### src/rtl/multicycle_control_unit.sv
// ---------------------------------------------------------------------------
// multicycle_control_unit
//
// Multi-cycle control FSM for the RISC core. Each instruction is walked
// through FETCH -> DECODE -> EXECUTE -> (MEM) -> (WRITEBACK) and the unit
// drives the ALU, register-file, memory and PC controls of the datapath.
// A HALT opcode parks the core in HALT until reset; any opcode outside the
// defined set is executed as a NOP and raises a sticky illegal_op flag.
//
// Optional feature macro: CU_PERF_CNT_EN
//   When defined, a 16-bit retired_cnt output counts the cycles in which
//   pc_en is asserted (one per retired instruction), wrapping at 16'hFFFF.
//
// Parameters:
//   OPCODE_W   opcode field width (>= 4); set bits above bit 3 => illegal
//   ALU_SEL_W  ALU select width (ADD=0 SUB=1 AND=2 OR=3 XOR=4)
//
// Ports:
//   clk          in   system clock, rising edge
//   rst_n        in   asynchronous active-low reset
//   opcode       in   opcode from the instruction register (valid in DECODE)
//   zero_flag    in   ALU zero result, used by BEQ in EXECUTE
//   mem_ready    in   memory completes the current read/write this cycle
//   mem_read     out  memory read request (instruction fetch or LOAD)
//   mem_write    out  memory write request (STORE)
//   ir_load      out  load instruction register
//   alu_sel      out  ALU operation
//   alu_src_imm  out  ALU operand B = immediate
//   reg_write    out  register-file write enable
//   wb_sel       out  writeback source: 0 = ALU, 1 = memory
//   pc_en        out  PC update enable
//   pc_sel       out  next PC: 0 = PC+1, 1 = target
//   halted       out  core halted
//   illegal_op   out  sticky illegal-opcode flag
//   retired_cnt  out  retired-instruction counter (CU_PERF_CNT_EN only)
// ---------------------------------------------------------------------------
module multicycle_control_unit #(
   parameter int OPCODE_W  = 4,
   parameter int ALU_SEL_W = 3
) (
   input  logic                 clk,
   input  logic                 rst_n,
   input  logic [OPCODE_W-1:0]  opcode,
   input  logic                 zero_flag,
   input  logic                 mem_ready,
   output logic                 mem_read,
   output logic                 mem_write,
   output logic                 ir_load,
   output logic [ALU_SEL_W-1:0] alu_sel,
   output logic                 alu_src_imm,
   output logic                 reg_write,
   output logic                 wb_sel,
   output logic                 pc_en,
   output logic                 pc_sel,
   output logic                 halted,
   output logic                 illegal_op
`ifdef CU_PERF_CNT_EN
   ,
   output logic [15:0]          retired_cnt
`endif
);

   typedef enum logic [2:0] {
      S_FETCH,
      S_DECODE,
      S_EXECUTE,
      S_MEM,
      S_WRITEBACK,
      S_HALT
   } state_t;

   // Opcodes are compared on the low nibble only after the upper bits have
   // been confirmed zero by op_legal().
   localparam logic [3:0] OP_ADD   = 4'd0;
   localparam logic [3:0] OP_SUB   = 4'd1;
   localparam logic [3:0] OP_AND   = 4'd2;
   localparam logic [3:0] OP_OR    = 4'd3;
   localparam logic [3:0] OP_XOR   = 4'd4;
   localparam logic [3:0] OP_LOAD  = 4'd5;
   localparam logic [3:0] OP_STORE = 4'd6;
   localparam logic [3:0] OP_BEQ   = 4'd7;
   localparam logic [3:0] OP_JMP   = 4'd8;
   localparam logic [3:0] OP_HALT  = 4'd15;

   localparam logic [ALU_SEL_W-1:0] ALU_ADD = ALU_SEL_W'(0);
   localparam logic [ALU_SEL_W-1:0] ALU_SUB = ALU_SEL_W'(1);
   localparam logic [ALU_SEL_W-1:0] ALU_AND = ALU_SEL_W'(2);
   localparam logic [ALU_SEL_W-1:0] ALU_OR  = ALU_SEL_W'(3);
   localparam logic [ALU_SEL_W-1:0] ALU_XOR = ALU_SEL_W'(4);

   state_t              state;
   state_t              state_next;
   logic [OPCODE_W-1:0] op_q;

   // Legal opcodes: 0..8 and 15, with every bit above bit 3 clear.
   function automatic logic op_legal(input logic [OPCODE_W-1:0] op);
      logic [OPCODE_W-1:0] upper;
      upper = op >> 4;
      if (upper != '0) begin
         return 1'b0;
      end
      return (op[3:0] <= OP_JMP) || (op[3:0] == OP_HALT);
   endfunction

   // State, latched opcode and sticky illegal flag
   always_ff @(posedge clk or negedge rst_n) begin
      if (!rst_n) begin
         state      <= S_FETCH;
         op_q       <= '0;
         illegal_op <= 1'b0;
      end else begin
         state <= state_next;
         if (state == S_DECODE) begin
            op_q <= opcode;
            if (!op_legal(opcode)) begin
               illegal_op <= 1'b1;
            end
         end
      end
   end

   // Next-state and output decode
   always_comb begin
      state_next  = state;
      mem_read    = 1'b0;
      mem_write   = 1'b0;
      ir_load     = 1'b0;
      alu_sel     = ALU_ADD;
      alu_src_imm = 1'b0;
      reg_write   = 1'b0;
      wb_sel      = 1'b0;
      pc_en       = 1'b0;
      pc_sel      = 1'b0;
      halted      = 1'b0;

      case (state)
         S_FETCH: begin
            mem_read = 1'b1;
            if (mem_ready) begin
               ir_load    = 1'b1;
               state_next = S_DECODE;
            end
         end

         S_DECODE: begin
            if (op_legal(opcode) && (opcode[3:0] == OP_HALT)) begin
               state_next = S_HALT;
            end else begin
               state_next = S_EXECUTE;
            end
         end

         S_EXECUTE: begin
            if (!op_legal(op_q)) begin
               // Illegal opcode retires as a NOP: step the PC, touch nothing.
               pc_en      = 1'b1;
               state_next = S_FETCH;
            end else begin
               case (op_q[3:0])
                  OP_ADD: begin
                     alu_sel    = ALU_ADD;
                     state_next = S_WRITEBACK;
                  end
                  OP_SUB: begin
                     alu_sel    = ALU_SUB;
                     state_next = S_WRITEBACK;
                  end
                  OP_AND: begin
                     alu_sel    = ALU_AND;
                     state_next = S_WRITEBACK;
                  end
                  OP_OR: begin
                     alu_sel    = ALU_OR;
                     state_next = S_WRITEBACK;
                  end
                  OP_XOR: begin
                     alu_sel    = ALU_XOR;
                     state_next = S_WRITEBACK;
                  end
                  OP_LOAD, OP_STORE: begin
                     // Address = base + immediate
                     alu_sel     = ALU_ADD;
                     alu_src_imm = 1'b1;
                     state_next  = S_MEM;
                  end
                  OP_BEQ: begin
                     alu_sel    = ALU_SUB;
                     pc_en      = 1'b1;
                     pc_sel     = zero_flag;
                     state_next = S_FETCH;
                  end
                  OP_JMP: begin
                     pc_en      = 1'b1;
                     pc_sel     = 1'b1;
                     state_next = S_FETCH;
                  end
                  default: begin
                     // HALT never reaches EXECUTE; treat defensively as NOP.
                     pc_en      = 1'b1;
                     state_next = S_FETCH;
                  end
               endcase
            end
         end

         S_MEM: begin
            // Address stays on the ALU for the whole access, including waits.
            alu_sel     = ALU_ADD;
            alu_src_imm = 1'b1;
            if (op_q[3:0] == OP_LOAD) begin
               mem_read = 1'b1;
               if (mem_ready) begin
                  state_next = S_WRITEBACK;
               end
            end else begin
               mem_write = 1'b1;
               if (mem_ready) begin
                  pc_en      = 1'b1;
                  state_next = S_FETCH;
               end
            end
         end

         S_WRITEBACK: begin
            reg_write  = 1'b1;
            pc_en      = 1'b1;
            wb_sel     = (op_q[3:0] == OP_LOAD);
            state_next = S_FETCH;
         end

         S_HALT: begin
            halted = 1'b1;
         end

         default: begin
            state_next = S_FETCH;
         end
      endcase

      // The state register resets to FETCH, whose decode would request a
      // fetch; suppress every output while reset is held.
      if (!rst_n) begin
         mem_read    = 1'b0;
         mem_write   = 1'b0;
         ir_load     = 1'b0;
         alu_sel     = ALU_ADD;
         alu_src_imm = 1'b0;
         reg_write   = 1'b0;
         wb_sel      = 1'b0;
         pc_en       = 1'b0;
         pc_sel      = 1'b0;
         halted      = 1'b0;
      end
   end

`ifdef CU_PERF_CNT_EN
   // One pc_en pulse per retired instruction; wraps naturally.
   always_ff @(posedge clk or negedge rst_n) begin
      if (!rst_n) begin
         retired_cnt <= '0;
      end else if (pc_en) begin
         retired_cnt <= retired_cnt + 16'd1;
      end
   end
`endif

endmodule

### config.mk
export PLATFORM = asap7
export DESIGN_NAME = multicycle_control_unit
export DESIGN_NICKNAME = d
export VERILOG_FILES = /design/src/rtl/multicycle_control_unit.sv
export SDC_FILE = /design/constraint.sdc
export NUM_CORES = 1
export LEC_CHECK = 0
export BUFFER_PORTS_ARGS = -buffer_cell BUFx4_ASAP7_75t_R
export CAP_MARGIN = 20
export CORE_ASPECT_RATIO = 1.1
export CORE_UTILIZATION = 40
export CORNER = BC
export DETAILED_ROUTE_END_ITERATION = 10
export SKIP_CTS_REPAIR_TIMING = 1
export SYNTH_ARGS = -nofsm -noshare
export SYNTH_HDL_FRONTEND = slang
export SYNTH_SLANG_ARGS = --single-unit
### constraint.sdc
# times in ps, capacitances in fF
create_clock -name clk -period 210 [get_ports clk]
set_input_delay 31.5 -clock clk [delete_from_list [all_inputs] [get_ports clk]]
set_output_delay 31.5 -clock clk [all_outputs]
set_load 1 [all_outputs]
==> results of run 1 <==
## Yosys cell counts (2+ instances only)
master | count | share of area
INVx1 | 9 | 0.039
AND3x1 | 8 | 0.070
DFFASRHQNx1 | 8 | 0.30
AND4x1 | 7 | 0.072
AO21x1 | 6 | 0.053
NOR2x1 | 5 | 0.044
AND2x2 | 3 | 0.026
AND4x2 | 3 | 0.035
BUFx3 | 3 | 0.026
OA21x2 | 3 | 0.031
AND5x1 | 2 | 0.023
BUFx6f | 2 | 0.029
OA211x2 | 2 | 0.023
OR3x1 | 2 | 0.018
OR4x1 | 2 | 0.020
## metal layers
| layer | track usage | vias to the layer above |
|---|---|---|
| M4 | 0.0170 | 16 |
| M5 | 0.0278 | 0 |
| M6 | 0 | 0 |
| M3 | 0.109 | 49 |
| M1 | - | 363 |
| M2 | 0.126 | 486 |
| M7 | 0 | - |
## how the worst max path moves through the flow
stage / end / from / depth (start not counted)
global route: pc_en / op_q[2]$_DFFE_PN0P_ / 5
global placement: mem_read / op_q[2]$_DFFE_PN0P_ / 5
floorplan: alu_sel[2] / state[1]$_DFFE_PN0P_ / 5
detailed placement: mem_read / op_q[0]$_DFFE_PN0P_ / 5
CTS: mem_read / op_q[0]$_DFFE_PN0P_ / 5
finish: pc_en / op_q[2]$_DFFE_PN0P_ / 5
## stage by stage
step           cell area, um2  setup slack (ps)
2_1_floorplan            10.3              41.7
3_3_place_gp             13.0              21.0
3_5_place_dp             13.0              19.7
4_1_cts                  13.3             -12.8
5_1_grt                  14.8             -5.48
6_report                 14.8             -1.40
## worst max-delay path, cell delays in order (launching register included)
cell	delay (ps)
DFFASRHQNx1	54
BUFx6f	20
OR4x1	25
AO32x1	22
AO21x2	18
BUFx6f	12
## cells by family (layout without fill, tap and decap cells)
group / after synthesis / after routing / share of synthesized area
DFF: 8 / 8 / 0.304
other: 1 / 8 / 0.00438
and+or+nand+nor: 36 / 36 / 0.365
xor gates and xnor gates: 1 / 1 / 0.0161
buffers and inverters: 18 / 52 / 0.128
AOI/OAI and AO/OA: 16 / 16 / 0.182
## registers in the layout, indices dropped and copies added (netlist names)
name	count
op_q	4
illegal_op	1
state	3
## power by group through the flow
stage | Sequential, mW | Clock (mW) | Combinational [mW]
final | 0.116 | 0.0397 | 0.346
after global routing | 0.117 | 0.0427 | 0.360
after CTS | 0.137 | 0.0410 | 0.244
after detailed placement | 0.138 | 0 | 0.244
after global placement | 0.137 | 0 | 0.243
after floorplan | 0.113 | 0 | 0.241
## cell type report
class | instances | area (um2) | area share
Inverter | 12 | 0.627 | 0.0423
Timing Repair Buffer | 37 | 3.79 | 0.256
Tie cell | 8 | 0.350 | 0.0236
Sequential cell | 8 | 3.03 | 0.205
Clock buffer | 3 | 0.219 | 0.0147
Multi-Input combinational cell | 53 | 5.70 | 0.384
Tap cell | 38 | 1.11 | 0.0747
==> summary.md, run 1 <==
| Metric | Value |
|---|---|
| Post-Layout Cell Count | `159` |
| Max Transition Viols Final | `0` |
| CP Data Required Time | `179 ps` |
| Global-route wire length before repair | `roughly 350 um` |
| WL M2 | `approximately 87 um` |
| I/O pin total | `21` |
| Setup_tns | `-1.40 ps` |
| RSZ-0062 raised after global routing | `true` |
| Yosys warning count | `1` |
| Iter 0 DRT Violations | `30` |
| Die width | `a little under 7 um` |
| FILL cells | `between 150 and 200` |
| Largest net degree at the start of global routing | `17` |
| PwrDens | `33,800 nW/um2` |
| Final setup vio count | `1` |
| Worst VDD drop | `10,800 uV` |
| DP HPWL | `roughly 160 um` |
| Psw | `around 0.20 mW` |
| Logic gate share of total power | `0.690` |
| Arrival time worst endpoint | `180 ps` |
| DRT antenna net count | `0` |
| Distinct cells, synth | `30` |
| Drt total wl | `about 220 um` |
| Max H-tree Level | `1` |
| Crit path time final | `between 200 and 250 ps` |
| Crit path launch type | `flip-flop` |
| Static Leak | `9.20 nW` |
| Status | `finished, violations left` |
| Pint | `approximately 0.30 mW` |
| Min-Delay Path Class | `in -> async` |
| Period utilisation layout | `1.01` |
| Fin. Hold Viols | `0` |
| Clock power frac | `0.079` |
| Vias | `around 910` |
| Final core occ | `0.615` |
| PnR worst setup slack | `-1.40 ps` |
| Row cnt | `19` |
| Commonest non-fill, non-tap cell in the layout | `BUFx4` |
| Synth Cell Area | `between 9 and 10 um2` |
| 1st-pass router iterations | `3` |
| Slew margin rel. | `0.877` |
| GRT Overall Usage | `0.0566` |
| Seq/Total Area, Yosys | `0.304` |
| # DRC | `0` |
| Synth async-reset ratio | `1.00` |
| Clock Tree Root | `BUFx2` |
| Critical path class | `reg -> out` |
| Clock slew at the register clock pins of the worst setup and hold paths | `approximately 12 ps` |
| Syn avg cell area | `approximately 0.12 um2` |
| Vias per cell | `~5.7` |
| IO Port Bufs | `20` |
| Reg-to-Reg Start | `state[2]$_DFFE_PN0P_` |
| # nets final | `approximately 130` |
| Number of global-route vias before repair | `approximately 820` |
| Max Buffers Root-to-Sink | `2` |
| Commonest cells after routing, fill and taps aside | `18 x BUFx4, 14 x BUFx3, 8 x INVx1, 8 x DFFASRHQNx1, 8 x TIEHIx1` |
| ANT cells | `0` |
| Clock skew | `roughly 1.6 ps` |
| Flops & latches, synth | `8` |
| Hold slack | `between 4 and 5 ps` |
| CTS tree | `built` |
| Routed length on M4 | `17 um` |
| Crit path max fanout | `4` |
| Sequential Power Share | `0.230` |
| CTS Sinks | `8` |
| Core ar. | `roughly 24 um2` |
| Global route overflow | `0` |
| Clk Latency, worst-skew pair | `around 28 ps` |
| Ys flop type | `DFFASRHQNx1` |
| M3 routed WL | `around 110 um` |
| Placed Cells | `~140` |
| FF-to-FF setup slack | `roughly 43 ps` |
| Failing checks | `setup timing` |
| Die Y-Extent | `between 7 and 8 um` |
| Reg2reg end | `illegal_op$_DFFE_PN0P_` |
| Achievable Freq | `about 4.7 GHz` |
| Switching Fraction | `0.392` |
| Tot Pwr | `0.502 mW` |
| P&R area growth vs syn | `48.5%` |
| Cts bufs inserted | `3` |
| Routed len/inst | `1.40 um` |
| Die area | `49.0 um2` |
| Reg2Reg Depth | `4` |
| Max layer used | `M5` |
| Share of layout cells above drive strength 1 | `0.529` |
| Placer Congestion | `~0.48` |
| Worst Max-Slew Pin Slew | `between 30 and 40 ps` |
| Synthesized netlist cell count | `80` |
| Starting Density | `0.414` |
| Max-cap violations | `0` |
| Crit. End Element | `output port` |
(Power assumes the default switching activity.)
==> run 2, diff against run 1 <==
--- a/config.mk
+++ b/config.mk
@@ -7,10 +7,13 @@
 export LEC_CHECK = 0
 export BUFFER_PORTS_ARGS = -buffer_cell BUFx4_ASAP7_75t_R
 export CAP_MARGIN = 20
+export CELL_PAD_IN_SITES_DETAIL_PLACEMENT = 0
+export CELL_PAD_IN_SITES_GLOBAL_PLACEMENT = 1
 export CORE_ASPECT_RATIO = 1.1
 export CORE_UTILIZATION = 40
 export CORNER = BC
 export DETAILED_ROUTE_END_ITERATION = 10
+export PLACE_DENSITY_LB_ADDON = 0.1
 export SKIP_CTS_REPAIR_TIMING = 1
 export SYNTH_ARGS = -nofsm -noshare
 export SYNTH_HDL_FRONTEND = slang
==> run 2 against run 1 <==
  * The flow still finishes with violations (setup timing)
  * Critical path depth unchanged
  * Global-route usage shrank 0.28 points
  * Hold slack improved by 1.2 ps
  * Critical path type unchanged
==> summary.md, run 2 (synthesized netlist as in run 1, its figures left out) <==
| Metric | Value |
|---|---|
| Status | `finished, violations left` |
| Failing checks | `setup timing` |
| Fin. Hold Viols | `0` |
| Logic gate share of total power | `0.707` |
| Largest net degree at the start of global routing | `17` |
| Most flops, register | `op_q` |
| # nets final | `~130` |
| Max Transition Viols Final | `0` |
| Clock slew at the register clock pins of the worst setup and hold paths | `~12 ps` |
| # DRC | `0` |
| Die Y-Extent | `slightly above 7 um` |
| CTS tree | `built` |
| DRT antenna net count | `0` |
| Pint | `around 0.32 mW` |
| Arrival time worst endpoint | `roughly 180 ps` |
| Setup_tns | `-0.179 ps` |
| Max Buffers Root-to-Sink | `2` |
| PnR worst setup slack | `-0.179 ps` |
| Iter 0 DRT Violations | `43` |
| Period utilisation layout | `1.00` |
| IO Port Bufs | `20` |
| Worst VDD drop | `~12,000 uV` |
| Global-route wire length before repair | `about 330 um` |
| Slew margin rel. | `0.875` |
| Cts bufs inserted | `3` |
| Reg2Reg Depth | `5` |
| Biggest regs | `op_q (4), state (3), illegal_op (1)` |
| Worst Max-Slew Pin Slew | `39.9 ps` |
| Sequential Power Share | `0.219` |
| 1st-pass router iterations | `2` |
| Starting Density | `0.414` |
| Crit path max fanout | `5` |
| Tot Pwr | `0.524 mW` |
| Global route overflow | `0` |
| Clock power frac | `0.074` |
| PwrDens | `between 30,000 and 40,000 nW/um2` |
| Share of layout cells above drive strength 1 | `0.545` |
| CTS Sinks | `8` |
| Row cnt | `19` |
| DP HPWL | `about 160 um` |
| Switching Fraction | `0.390` |
| Number of global-route vias before repair | `796` |
| FILL cells | `150` |
| Clock Tree Root | `BUFx2` |
| ANT cells | `0` |
| Max H-tree Level | `1` |
| Commonest cells after routing, fill and taps aside | `17 x BUFx4, 16 x BUFx3, 8 x INVx1, 8 x DFFASRHQNx1, 8 x TIEHIx1` |
| CP Data Required Time | `about 180 ps` |
| Post-Layout Cell Count | `161` |
| Clk Latency, worst-skew pair | `28 ps` |
| Max-cap violations | `0` |
| Routed len/inst | `between 1 and 1.5 um` |
| Clock skew | `1.51 ps` |
| Die width | `~6.8 um` |
| Placed Area | `around 13 um2` |
| Psw | `around 0.2 mW` |
| Final setup vio count | `1` |
| Core ar. | `24.1 um2` |
| Critical path class | `reg -> out` |
| Vias | `between 900 and 1,000` |
| I/O pin total | `21` |
| Crit path launch type | `flip-flop` |
| Crit. End Element | `output port` |
| Commonest non-fill, non-tap cell in the layout | `BUFx4` |
| Vias per cell | `5.63` |
| Placed Cells | `between 100 and 150` |
| RSZ-0062 raised after global routing | `true` |
| Final instance area | `approximately 15 um2` |
| Achievable Freq | `between 4 and 5 GHz` |
| P&R area growth vs syn | `52.3%` |
| Static Leak | `between 9 and 10 nW` |
| Crit path time final | `around 210 ps` |
| Max reg flops | `4` |
| Min-Delay Path Class | `in -> async` |
| Drt total wl | `about 220 um` |
| Die area | `~49 um2` |
| Placer Congestion | `approximately 0.48` |
| GRT Overall Usage | `0.0538` |
[run 2: changes by cell type in the layout (fill, tap and decap cells not counted)]
cell	previous run	this run
BUFx4f	0	2
AND3x2	2	1
BUFx4	18	17
AND3x4	0	2
AND3x1	7	6
BUFx6f	5	4
BUFx3	14	16
[run 2: metal layers]
metal	GRT usage	wire [um]
M2	0.112	83
M3	0.107	110
M4	0.0259	20
M5	0.0197	7
M6	0	0
M7	0	0
[run 2: critical path, stage by stage (launching register included)]
cell and delay, ps:
DFFASRHQNx1 52, BUFx3 21, AND4x1 26, AND3x1 19, OA211x2 20, BUFx6f 12
[run 2: power by group through the flow]
stage                     combinational (mW)  clock, mW  sequential, mW
after global placement                 0.244          0           0.136
after floorplan                        0.241          0           0.113
after global routing                   0.383     0.0411           0.116
after detailed placement               0.244          0           0.137
after CTS                              0.245     0.0388           0.136
final                                  0.371     0.0386           0.115
[run 2: stage by stage]
| step | setup WS [ps] | hold slack, ps | utilization |
|---|---|---|---|
| floorplan | 41.7 | 14.6 | - |
| global placement | 21.4 | 41.6 | 0.541 |
| detailed placement | 20.4 | 41.5 | 0.541 |
| CTS | -10.4 | 4.54 | 0.550 |
| global route | -4.20 | 5.24 | 0.631 |
| finish | -0.179 | 6.01 | 0.631 |
[run 2: final cells by class]
cell class / count / area (um2) / share of cell area
Clock buffer: 3 / 0.219 / 0.0144
Inverter: 12 / 0.627 / 0.0412
Multi-Input combinational cell: 53 / 5.92 / 0.389
Sequential cell: 8 / 3.03 / 0.199
Tap cell: 38 / 1.11 / 0.0729
Tie cell: 8 / 0.350 / 0.0230
Timing Repair Buffer: 39 / 3.95 / 0.260
[run 2: worst paths after layout]
kind | start | endpoint | slack, ps
worst min-delay path | rst_n | op_q[3]$_DFFE_PN0P_ | 6
max in group asynchronous | rst_n | state[2]$_DFFE_PN0P_ | 193
min in group clk | opcode[3] | op_q[3]$_DFFE_PN0P_ | 23
worst max-delay path | op_q[1]$_DFFE_PN0P_ | mem_read | -0.2
worst max register to register | state[0]$_DFFE_PN0P_ | illegal_op$_DFFE_PN0P_ | 44
worst min register to register | illegal_op$_DFFE_PN0P_ | illegal_op$_DFFE_PN0P_ | 49
==> run 3, diff against run 2 <==
--- a/config.mk
+++ b/config.mk
@@ -14,7 +14,6 @@
 export CORNER = BC
 export DETAILED_ROUTE_END_ITERATION = 10
 export PLACE_DENSITY_LB_ADDON = 0.1
-export SKIP_CTS_REPAIR_TIMING = 1
 export SYNTH_ARGS = -nofsm -noshare
 export SYNTH_HDL_FRONTEND = slang
 export SYNTH_SLANG_ARGS = --single-unit
==> constraint.sdc (replaced) <==
# times in ps, capacitances in fF
create_clock -name clk -period 250 [get_ports clk]
set_input_delay 37.5 -clock clk [delete_from_list [all_inputs] [get_ports clk]]
set_output_delay 37.5 -clock clk [all_outputs]
set_load 1 [all_outputs]
==> run 3 against run 2 <==
  * The run now ends clean
  * First-iteration DRC count is 88% higher
  * Highest routed layer unchanged
  * Hold slack improved by 6.1 ps
  * Wire length is 14% lower
==> summary.md, run 3 (synthesized netlist as in run 1, its figures left out) <==
| Metric | Value |
|---|---|
| Status | `finished clean` |
| Post-cts sizing count | `0` |
| Row cnt | `19` |
| # nets final | `roughly 120` |
| Clk Latency, worst-skew pair | `27 ps` |
| Setup bufs post-CTS | `0` |
| CP Data Required Time | `213 ps` |
| ANT cells | `0` |
| Psw | `roughly 0.15 mW` |
| Setup_tns | `0 ps` |
| Die width | `around 6.8 um` |
| Placer Congestion | `0.485` |
| Vias per cell | `5.66` |
| Vias | `around 810` |
| DP HPWL | `150 um` |
| Max Buffers Root-to-Sink | `2` |
| Iter 0 DRT Violations | `81` |
| Max-cap violations | `0` |
| PnR worst setup slack | `between 15 and 20 ps` |
| Logic gate share of total power | `0.543` |
| Placed Cells | `140` |
| CTS tree | `built` |
| Most flops, register | `op_q` |
| Placed Area | `between 10 and 15 um2` |
| Starting Density | `0.414` |
| CTS Sinks | `8` |
| Arrival time worst endpoint | `between 150 and 200 ps` |
| Clock slew at the register clock pins of the worst setup and hold paths | `11 ps` |
| Global-route wire length before repair | `329 um` |
| Share of layout cells above drive strength 1 | `0.438` |
| Crit path from | `op_q[1]$_DFFE_PN0P_` |
| # DRC | `0` |
| Crit path time final | `234 ps` |
| Final core occ | `0.543` |
| Die area | `~50 um2` |
| P&R area growth vs syn | `31.0%` |
| Worst Max-Slew Pin Slew | `56.4 ps` |
| Worst VDD drop | `approximately 7300 uV` |
| Clock Tree Root | `BUFx2` |
| FILL cells | `between 150 and 200` |
| Hold_buf cts | `0` |
| Max Transition Viols Final | `0` |
| Clock power frac | `0.092` |
| Die Y-Extent | `roughly 7.2 um` |
| Reg-to-Reg Start | `state[0]$_DFFE_PN0P_` |
| GRT Overall Usage | `0.0524` |
| Max H-tree Level | `1` |
| Cts bufs inserted | `3` |
| Routed len/inst | `1.33 um` |
| Static Leak | `7.32 nW` |
| Post-Layout Cell Count | `143` |
| Drt total wl | `approximately 190 um` |
| Period utilisation layout | `0.936` |
| PwrDens | `about 26,000 nW/um2` |
| DP Worst Slack | `47.5 ps` |
| Biggest regs | `op_q (4), state (3), illegal_op (1)` |
| Fin. Hold Viols | `0` |
| Pint | `about 0.20 mW` |
| Crit. End Element | `output port` |
| IO Port Bufs | `20` |
| Core ar. | `around 24 um2` |
| Sequential Power Share | `0.365` |
| Critical path class | `reg -> out` |
| Switching Fraction | `0.427` |
| Commonest non-fill, non-tap cell in the layout | `BUFx4` |
| Largest net degree at the start of global routing | `17` |
| Final instance area | `approximately 13 um2` |
| Min-Delay Path Class | `in -> async` |
| 1st-pass router iterations | `4` |
| Slew margin rel. | `0.824` |
| Crit path launch type | `flip-flop` |
| RSZ-0062 raised after global routing | `false` |
| DRT antenna net count | `0` |
| Crit path max fanout | `8` |
| Number of global-route vias before repair | `786` |
| Commonest cells after routing, fill and taps aside | `20 x BUFx4, 9 x INVx1, 8 x AND3x1, 8 x DFFASRHQNx1, 8 x TIEHIx1` |
| FF-to-FF setup slack | `79 ps` |
| Achievable Freq | `4.28 GHz` |
| I/O pin total | `21` |
| Max reg flops | `4` |
| Clock skew | `approximately 1.4 ps` |
| Final setup vio count | `0` |
| Global route overflow | `0` |
-- run 3: cell types whose count changed in the layout (fill, tap and decap cells not counted), sizes merged --
cell	delta
BUF	-18
-- run 3: power by group through the flow --
stage | clock network [mW] | registers [mW] | logic, mW
2_1_floorplan | 0 | 0.0949 | 0.202
3_3_place_gp | 0 | 0.126 | 0.185
3_5_place_dp | 0 | 0.126 | 0.186
4_1_cts | 0.0323 | 0.125 | 0.186
5_1_grt | 0.0333 | 0.128 | 0.194
6_report | 0.0315 | 0.125 | 0.185
-- run 3: path summary, 6_finish.rpt --
kind                                          endpoint  depth (start not counted)
worst max-delay path                             pc_en                          5
worst min-delay path            illegal_op$_DFFE_PN0P_                          1
worst max register to register  illegal_op$_DFFE_PN0P_                          4
worst min register to register  illegal_op$_DFFE_PN0P_                          2
max in group asynchronous          op_q[2]$_DFFE_PN0P_                          1
min in group clk                   op_q[3]$_DFFE_PN0P_                          2
-- run 3: per-stage QoR --
stage	power [mW]	hold slack, ps
6_report	0.342	12.1
5_1_grt	0.355	12.2
3_5_place_dp	0.312	47.5
3_3_place_gp	0.311	47.7
2_1_floorplan	0.297	20.6
4_1_cts	0.344	11.4
-- run 3: metal layers --
metal,GRT usage,vias to the layer above,routed length (um)
M2,0.117,419,71
M5,0.0224,0,7
M4,0.0250,11,22
M3,0.0953,48,89
M7,0,-,0
M1,-,331,-
M6,0,0,0
-- run 3: layout make-up --
type / count / area [um2] / area share
clock buffers: 3 / 0.219 / 0.0167
inverters: 12 / 0.612 / 0.0468
multi-input cells: 53 / 5.63 / 0.430
flip-flops and latches: 8 / 3.03 / 0.232
well taps: 38 / 1.11 / 0.0847
tie cells: 8 / 0.350 / 0.0268
repair buffers: 21 / 2.13 / 0.163
-- run 3: critical path, stage by stage, from the launching register on --
cell and delay (ps):
DFFASRHQNx1 62, INVx1 20, OR4x1 30, AO32x1 22
AO21x2 16, BUFx4 18
